## src/rtl/fetch_stage.sv

```systemverilog
// fetch_stage: instruction-fetch stage and IF/ID pipeline register.
// Owns the PC, fetches over a req/ready handshake (combinational read data),
// and feeds decode with id_pc_4 / id_instruction / id_valid. A one-entry skid
// buffer catches a fetch that completes while decode is stalled.
// Ports:
//   clk, rst          - clock, synchronous active-high reset
//   stall             - decode stall; freezes IF/ID
//   jump_taken        - decode redirect request
//   jump_target       - redirect PC
//   imem_req/addr     - fetch request and address (combinational)
//   imem_rdata/ready  - instruction word and completion strobe
//   id_pc_4, id_instruction, id_valid - IF/ID register outputs
//   debug_pc          - current PC register
module fetch_stage #(
  parameter logic [31:0] RESET_PC  = 32'h0000_0000,
  parameter logic [31:0] NOP_INSTR = 32'h0000_0000
) (
  input  logic        clk,
  input  logic        rst,
  input  logic        stall,
  input  logic        jump_taken,
  input  logic [31:0] jump_target,
  output logic        imem_req,
  output logic [31:0] imem_addr,
  input  logic [31:0] imem_rdata,
  input  logic        imem_ready,
  output logic [31:0] id_pc_4,
  output logic [31:0] id_instruction,
  output logic        id_valid,
  output logic [31:0] debug_pc
);

  localparam logic [0:0] FETCH    = 1'b0;
  localparam logic [0:0] REDIRECT = 1'b1;

  logic [0:0]  state, stateNext;
  logic [31:0] pc, pcNext;
  logic [31:0] pendingPc, pendingNext;
  logic        skidValid, skidValidNext;
  logic [31:0] skidPc4, skidPc4Next;
  logic [31:0] skidInstr, skidInstrNext;
  logic [31:0] idPc4Next, idInstrNext;
  logic        idValidNext;
  logic        beat;
  logic [31:0] pcPlus4;

  // Request whenever the skid is free; the address is always the PC, which
  // holds the old fetch address while a redirect waits for its beat.
  assign imem_req  = !rst && !skidValid;
  assign imem_addr = pc;
  assign beat      = imem_req && imem_ready;
  assign pcPlus4   = pc + 32'd4;
  assign debug_pc  = pc;

  // State and IF/ID registers.
  always_ff @(posedge clk) begin
    if (rst) begin
      state          <= FETCH;
      pc             <= RESET_PC;
      pendingPc      <= 32'h0;
      skidValid      <= 1'b0;
      skidPc4        <= 32'h0;
      skidInstr      <= NOP_INSTR;
      id_pc_4        <= 32'h0;
      id_instruction <= NOP_INSTR;
      id_valid       <= 1'b0;
    end else begin
      state          <= stateNext;
      pc             <= pcNext;
      pendingPc      <= pendingNext;
      skidValid      <= skidValidNext;
      skidPc4        <= skidPc4Next;
      skidInstr      <= skidInstrNext;
      id_pc_4        <= idPc4Next;
      id_instruction <= idInstrNext;
      id_valid       <= idValidNext;
    end
  end

  // Next-state logic: everything holds unless a rule below changes it.
  always_comb begin
    stateNext     = state;
    pcNext        = pc;
    pendingNext   = pendingPc;
    skidValidNext = skidValid;
    skidPc4Next   = skidPc4;
    skidInstrNext = skidInstr;
    idPc4Next     = id_pc_4;
    idInstrNext   = id_instruction;
    idValidNext   = id_valid;

    case (state)
      FETCH: begin
        if (stall) begin
          // Jumps are ignored while stalled; decode re-presents them.
          if (beat) begin
            skidPc4Next   = pcPlus4;
            skidInstrNext = imem_rdata;
            skidValidNext = 1'b1;
            pcNext        = pcPlus4;
          end
        end else if (jump_taken) begin
          idPc4Next     = 32'h0;
          idInstrNext   = NOP_INSTR;
          idValidNext   = 1'b0;
          skidValidNext = 1'b0;
          if (imem_req && !imem_ready) begin
            // Outstanding request must finish at its address before redirecting.
            pendingNext = jump_target;
            stateNext   = REDIRECT;
          end else begin
            pcNext = jump_target;
          end
        end else if (skidValid) begin
          idPc4Next     = skidPc4;
          idInstrNext   = skidInstr;
          idValidNext   = 1'b1;
          skidValidNext = 1'b0;
        end else if (beat) begin
          idPc4Next   = pcPlus4;
          idInstrNext = imem_rdata;
          idValidNext = 1'b1;
          pcNext      = pcPlus4;
        end else begin
          idPc4Next   = 32'h0;
          idInstrNext = NOP_INSTR;
          idValidNext = 1'b0;
        end
      end

      REDIRECT: begin
        if (!stall) begin
          idPc4Next   = 32'h0;
          idInstrNext = NOP_INSTR;
          idValidNext = 1'b0;
          if (jump_taken) begin
            pendingNext = jump_target;
          end
        end
        // Wrong-path beat is dropped; the newest redirect target wins.
        if (beat) begin
          pcNext    = pendingNext;
          stateNext = FETCH;
        end
      end

      default: begin
        stateNext = FETCH;
      end
    endcase
  end

endmodule
```

## config.mk

```make
export PLATFORM = asap7
export DESIGN_NAME = fetch_stage
export DESIGN_NICKNAME = d
export VERILOG_FILES = /design/src/rtl/fetch_stage.sv
export SDC_FILE = /design/constraint.sdc
export NUM_CORES = 1
export LEC_CHECK = 0
export BUFFER_PORTS_ARGS = -buffer_cell BUFx2_ASAP7_75t_R
export CORE_AREA = 2 2 16.3 23.5
export CORNER = TC
export CTS_CLUSTER_SIZE = 16
export DETAILED_ROUTE_END_ITERATION = 10
export DIE_AREA = 0 0 18.3 25.5
export GPL_TIMING_DRIVEN = 0
export PLACE_DENSITY = 0.69
export RECOVER_POWER = 100
export REMOVE_ABC_BUFFERS = 1
export SYNTH_ARGS = -nofsm -noshare
export SYNTH_HDL_FRONTEND = slang
export SYNTH_SLANG_ARGS = --single-unit
export TNS_END_PERCENT = 50
```

## constraint.sdc

```tcl
# times in ps, capacitances in fF
create_clock -name clk -period 407 [get_ports clk]
set_clock_uncertainty 20 [all_clocks]
set_input_delay 20.35 -clock clk [delete_from_list [all_inputs] [get_ports clk]]
set_output_delay 20.35 -clock clk [all_outputs]
set_load 2 [all_outputs]
```

==> results of run 1 <==
[synth_stat cells]
library cell  count
OA222x2          46
OAI21x1          18
BUFx6f            1
AOI211x1          9
AO21x1           21
DFFHQNx1        195
AND3x1           12
AO221x1           4
AO22x1            2
NOR2x1           65
AND2x2           15
AND5x1            1
AOI22x1           1
XNOR2x1           1
NAND2x1          92
OR4x1            12
BUFx3             3
AOI221x1         12
BUFx2           116
OR2x2            10
OA21x2           28
OA211x2         107
OR4x2             1
AO31x2            1
NOR3x1            4
AOI21x1          18
OA22x2           12
AND4x1            6
INVx1           163
OR3x1            70
XNOR2x2          12
OA31x2            2
XOR2x2            1
OR5x1             5
OAI22x1          13
[stage by stage]
step / util, % / area, um2 / total power [uW] / setup TNS, ps / hold slack (ps)
global route: 59.84 / 181.3 / 1495 / -9.008 / 2.883
detailed placement: 51.12 / 154.9 / 841.7 / -18403 / 37.68
CTS: 59.47 / 180.2 / 1464 / 0 / 0.05529
floorplan: - / 131.4 / 768.3 / -31332 / -4.941
global placement: 49.66 / 150.4 / 836.4 / -112937 / 37.51
finish: 59.84 / 181.3 / 1463 / -26.11 / 3.886
[per-layer routing]
metal / up-vias / global-route usage [%]
M7: - / 0
M6: 0 / 0
M3: 670 / 20.33
M1: 4448 / -
M5: 0 / 2.304
M2: 6351 / 21.15
M4: 100 / 2.801
[power breakdown]
| group | switching [uW] | internal, uW |
|---|---|---|
| clock network | 221 | 373 |
| logic | 117 | 120 |
| registers | 24.2 | 606 |
[worst min-delay path, stage by stage]
cell and delay [ps]:
BUFx2 15, BUFx2 17, BUFx2 17, BUFx2 18
OA211x2 30
[final timing paths]
path / start / endpoint / slack [ps] / cells past startpoint
max: state$_SDFF_PP0_ / id_instruction[23]$_SDFFE_PP0P_ / -13 / 7
min reg2reg: skidPc4[25]$_SDFFE_PP0P_ / skidPc4[25]$_SDFFE_PP0P_ / 39 / 1
min: imem_rdata[8] / skidInstr[8]$_SDFFE_PP0P_ / 4 / 5
max reg2reg: state$_SDFF_PP0_ / id_instruction[23]$_SDFFE_PP0P_ / -13 / 7
[cells in the final DEF, fill, tap and decap left out, types with 6 or more instances in the layout]
cell / n
OA21x2: 28
OA222x2: 46
OR2x2: 8
NAND2x1: 90
AND3x1: 11
OAI21x1: 18
AOI211x1: 9
AOI221x1: 12
BUFx2: 447
OA22x2: 12
OA211x2: 107
AO21x1: 19
OR3x1: 70
BUFx16f: 18
AND4x1: 6
INVx1: 161
XNOR2x2: 12
OAI22x1: 13
DFFHQNx1: 194
OR4x1: 12
AND2x2: 14
NOR2x1: 65
AOI21x1: 18
BUFx10: 10
[sequential cells by signal, indices dropped and copies added, names as in the netlist]
signal / cells
debug_pc: 32
id_instruction: 32
id_pc_4: 32
id_valid: 1
pendingPc: 32
skidInstr: 32
skidPc4: 32
skidValid: 1
state: 1
[final cells by class]
cell class / instances / area share, %
Clock buffer: 29 / 4.046
Sequential cell: 195 / 31.38
Inverter: 163 / 4.102
Multi-Input combinational cell: 603 / 37.58
Tap cell: 158 / 2.542
Timing Repair Buffer: 464 / 20.36
[what timing repair did]
action,CTS,global route
resized for setup,11,8
setup buffers,0,8
hold endpoints to repair,135,0
pin swaps,0,3
gates cloned,0,2
hold buffers,241,0
setup endpoints to repair,176,60
[logic make-up (layout without fill, tap and decap cells)]
group,Yosys count,after routing,share of synthesized area [%]
xor gates and xnor gates,14,14,1.611
DFF,195,195,40.54
AOI/OAI and AO/OA,294,295,27.63
and+or+nand+nor,293,294,18.81
buffers and inverters,283,656,11.40
==> flow_summary.json, run 1 <==
{
  "port_buffers": 198,
  "worstSetupPathType": "register to register",
  "die_area_um2": 466.7,
  "nFillCells": 1637,
  "placedCellCount": 1332,
  "dr.pass1.iters": 4,
  "nNetsFinal": 1513,
  "endpoint_kind": "register",
  "maxSlewHeadroom_pct": 43.88,
  "synth_top_area_share_pct": 40.54,
  "crit_chain": "BUFx16f > INVx1 > OR3x1 > OR2x6 > OA222x2 > NOR2x1 > BUFx2",
  "netlist_area_um2": 140.3,
  "overflow": 0,
  "die_h_um": 25.50,
  "root_buffer": "BUFx8",
  "vias": 11570,
  "vias_per_cell": 7.177,
  "clk_latency_ps": 81,
  "worstMarginPinSlew_ps": 179.6,
  "final_layout_size_suffix_gt1_share_pct": 50.83,
  "crit_family": "simple AND/OR/NAND/NOR gates",
  "multi_input_area_um2": 68.12,
  "antenna_cells": 0,
  "critical_path_buf_inv_count": 3,
  "tritoncts": "done",
  "avgSynthCellArea_um2": 0.1300,
  "seq_area_um2": 56.88,
  "top_layer_used": "M5",
  "drcViolationCount": 0,
  "synth.area.top_cells": "DFFHQNx1 41%, OA211x2 8.9%, BUFx2 6.0%, NAND2x1 5.7%, OA222x2 5.7%",
  "cp_slowest_stage_delay_ps": 88,
  "yosysTopAreaCell": "DFFHQNx1",
  "hold_class": "input pin to register",
  "arrival_ps": 465,
  "ys_types": 35,
  "die_w_um": 18.30,
  "grt.total_usage_pct": 9.624,
  "m4_length_um": 333,
  "drv_cap": 0,
  "h-tree-depth": 4,
  "crit_fanout": 59,
  "drtIter0Drc": 271,
  "synth_seq_area_share_pct": 40.54,
  "clk_pin_slew_worst_paths_ps": 15,
  "grt_max_degree": 67,
  "syn_inst": 1079,
  "finalWirelength_mm": 3.801,
  "dr_wl_m3_mm": 1.908,
  "ant_nets": 0,
  "drv_slew": 0,
  "cts_num_sinks": 195,
  "clk_path_buf_depth": 2,
  "cpMaxStageDelayCell": "DFFHQNx2",
  "wl_per_cell_um": 2.358,
  "setup_viol": 5,
  "rows": 79,
  "hold_viol": 0,
  "grt_pass1_vias": 10850,
  "yosys_warnings": 1,
  "pre_cts_ws_ps": -176.7,
  "start_util_pct": 46.30,
  "period_share_pct": 103.2,
  "crit_required_ps": 452,
  "io_pins": 199,
  "p_leak_uw": 0.1716,
  "power_density_nw_per_um2": 8069,
  "routabilityCongestion": 0.5498,
  "drt-m2-wl_mm": 1.451,
  "final_cells": 1612,
  "timing.final.ws_setup_ps": -12.84,
  "core_area_um2": 302.9,
  "ys_ff_latch": 195,
  "status": "complete, but fails checks",
  "cts_buffers": 17,
  "dp_hpwl_mm": 2.462,
  "min_period_ps": 419.8,
  "max_freq_ghz": 2.382,
  "area_growth_pct": 29.24,
  "grt_pass1_wl_mm": 5.856,
  "ir_drop_mv": 3.864,
  "violations": "setup timing",
  "worstSetupStartpointType": "register"
}
No activity file was read; power rests on OpenSTA's default activity.
==> run 2, diff against run 1 <==
--- a/config.mk
+++ b/config.mk
@@ -6,11 +6,11 @@
 export NUM_CORES = 1
 export LEC_CHECK = 0
 export BUFFER_PORTS_ARGS = -buffer_cell BUFx2_ASAP7_75t_R
-export CORE_AREA = 2 2 16.3 23.5
+export CORE_AREA = 0.5 0.5 14.8 22
 export CORNER = TC
 export CTS_CLUSTER_SIZE = 16
 export DETAILED_ROUTE_END_ITERATION = 10
-export DIE_AREA = 0 0 18.3 25.5
+export DIE_AREA = 0 0 15.3 22.5
 export GPL_TIMING_DRIVEN = 0
 export PLACE_DENSITY = 0.69
 export RECOVER_POWER = 100
==> run 2 against run 1 <==
The run now ends clean. Die area down 26%. Power up 4.0%. Final area down 0.80%. Cell count down 1.2%. Via count down 2.0%. Global-route usage up 2.6 points. First-iteration DRC count down 34%. Critical path depth unchanged. Critical endpoint is now id_instruction[2]$_SDFFE_PP0P_.
==> flow_summary.json, run 2 (same netlist as run 1, synthesis figures left out) <==
{
  "rows": 79,
  "final_common_cell": "BUFx2",
  "layout_common_cells": "432 x BUFx2, 194 x DFFHQNx1, 161 x INVx1, 107 x OA211x2, 90 x NAND2x1",
  "finalWirelength_mm": 3.447,
  "vias": 11340,
  "crit_chain": "BUFx16f > INVx1 > OR3x1 > OR2x6 > OA222x2 > NOR2x1 > BUFx2",
  "p_comb_share_pct": 15.1,
  "maxSlewHeadroom_pct": 54.00,
  "p_int_uw": 1153,
  "grt_pass1_vias": 10750,
  "die_h_um": 22.50,
  "setup_viol": 0,
  "period_share_pct": 99.65,
  "dr.pass1.iters": 4,
  "grt_pass1_wl_mm": 5.336,
  "drv_slew": 0,
  "nFillCells": 1520,
  "hold_class": "input pin to register",
  "nNetsFinal": 1491,
  "placedCellCount": 1331,
  "worstSetupStartpointType": "register",
  "switching_share_pct": 24.18,
  "worstMarginPinSlew_ps": 147.2,
  "wl_per_cell_um": 2.164,
  "antenna_cells": 0,
  "fin_util_pct": 59.13,
  "drcViolationCount": 0,
  "pre_cts_ws_ps": -157.4,
  "die_area_um2": 344.3,
  "final_cells": 1593,
  "grt_max_degree": 67,
  "clk_path_buf_depth": 2,
  "vias_per_cell": 7.116,
  "root_buffer": "BUFx8",
  "dp_hpwl_mm": 2.134,
  "h-tree-depth": 4,
  "core_area_um2": 304.1,
  "crit_required_ps": 452,
  "p_leak_uw": 0.1685,
  "port_buffers": 198,
  "arrival_ps": 451,
  "endpoint_kind": "register",
  "start_util_pct": 46.13,
  "power_frac_clock_pct": 43.4,
  "cts_buffers": 17,
  "cts_num_sinks": 195,
  "worstSetupPathType": "register to register",
  "overflow": 0,
  "tritoncts": "done",
  "power_density_nw_per_um2": 8456,
  "cpMaxStageDelayCell": "DFFHQNx2",
  "total_power_uw": 1520,
  "final_layout_size_suffix_gt1_share_pct": 50.10,
  "die_w_um": 15.30,
  "hold_slack_ps": 2.556,
  "ir_drop_mv": 3.998,
  "ant_nets": 0,
  "drtIter0Drc": 179,
  "hold_viol": 0,
  "pwr-share-seq_pct": 41.5,
  "io_pins": 199,
  "max_freq_ghz": 2.466,
  "clk_latency_ps": 81,
  "cp_slowest_stage_delay_ps": 87,
  "min_period_ps": 405.6,
  "drv_cap": 0,
  "timing.final.ws_setup_ps": 1.430,
  "routabilityCongestion": 0.5270,
  "clk_pin_slew_worst_paths_ps": 14,
  "status": "finished clean",
  "rsz0062_at_grt": "no",
  "crit_fanout": 66,
  "grt.total_usage_pct": 12.18,
  "p_switching_uw": 367.7,
  "area_growth_pct": 28.20
}
run 2: changes by cell type in the layout (fill, tap and decap cells not counted), sizes merged:
cell | before | now
INV | 162 | 164
BUF | 493 | 475
CKINVDC | 1 | 0
AND3 | 13 | 12
AO21 | 22 | 21
run 2: timing repair:
item / 4_1_cts / 5_1_grt
pin swaps: 0 / 0
hold buffers: 229 / 0
gates resized for setup: 9 / 2
hold endpoints to repair: 148 / 0
setup buffers: 1 / 0
setup endpoints to repair: 155 / 5
run 2: final cells by class:
cell class | instances | area [um2] | area share [%]
Clock inverter | 1 | 0.1021 | 0.05676
Timing Repair Buffer | 444 | 34.98 | 19.45
Sequential cell | 195 | 56.88 | 31.63
Tap cell | 158 | 4.607 | 2.562
Multi-Input combinational cell | 601 | 67.74 | 37.67
Inverter | 163 | 7.203 | 4.006
Clock buffer | 31 | 8.311 | 4.622
run 2: power groups by stage:
stage | Clock [uW] | Sequential (uW) | Combinational (uW)
finish | 660 | 631 | 230
global route | 681 | 631 | 240
CTS | 664 | 631 | 230
detailed placement | 0 | 647 | 192
global placement | 0 | 648 | 187
floorplan | 0 | 643 | 125
run 2: worst max-delay path, delay by kind of cell, from the launching register on:
kind | cells | cell delay, ps
buf+inv | 3 | 76
compound gates | 1 | 60
flops | 1 | 87
simple gates | 3 | 116
run 2: per-stage QoR:
step / instance area, um2 / setup TNS, ps
after floorplan: 131.4 / -31332
after global placement: 150.4 / -113078
after detailed placement: 154.7 / -15787
after CTS: 180.2 / 0
after global routing: 179.8 / 0
final: 179.8 / 0
run 2: worst paths after layout:
path	start	endpoint	slack [ps]	depth (start not counted)
setup / recovery	state$_SDFF_PP0_	id_instruction[2]$_SDFFE_PP0P_	1	7
hold reg to reg	skidPc4[22]$_SDFFE_PP0P_	skidPc4[22]$_SDFFE_PP0P_	38	1
setup reg to reg	state$_SDFF_PP0_	id_instruction[2]$_SDFFE_PP0P_	1	7
hold / removal	stall	skidValid$_SDFFE_PP0P_	3	3
run 2: layer usage:
| metal | track usage (%) | vias up | wire (um) |
|---|---|---|---|
| M1 | - | 4403 | - |
| M2 | 25.85 | 6153 | 1239 |
| M3 | 27.41 | 658 | 1850 |
| M5 | 3.086 | 0 | 93 |
| M7 | 0 | - | 0 |
| M4 | 2.366 | 121 | 265 |
| M6 | 0 | 0 | 0 |
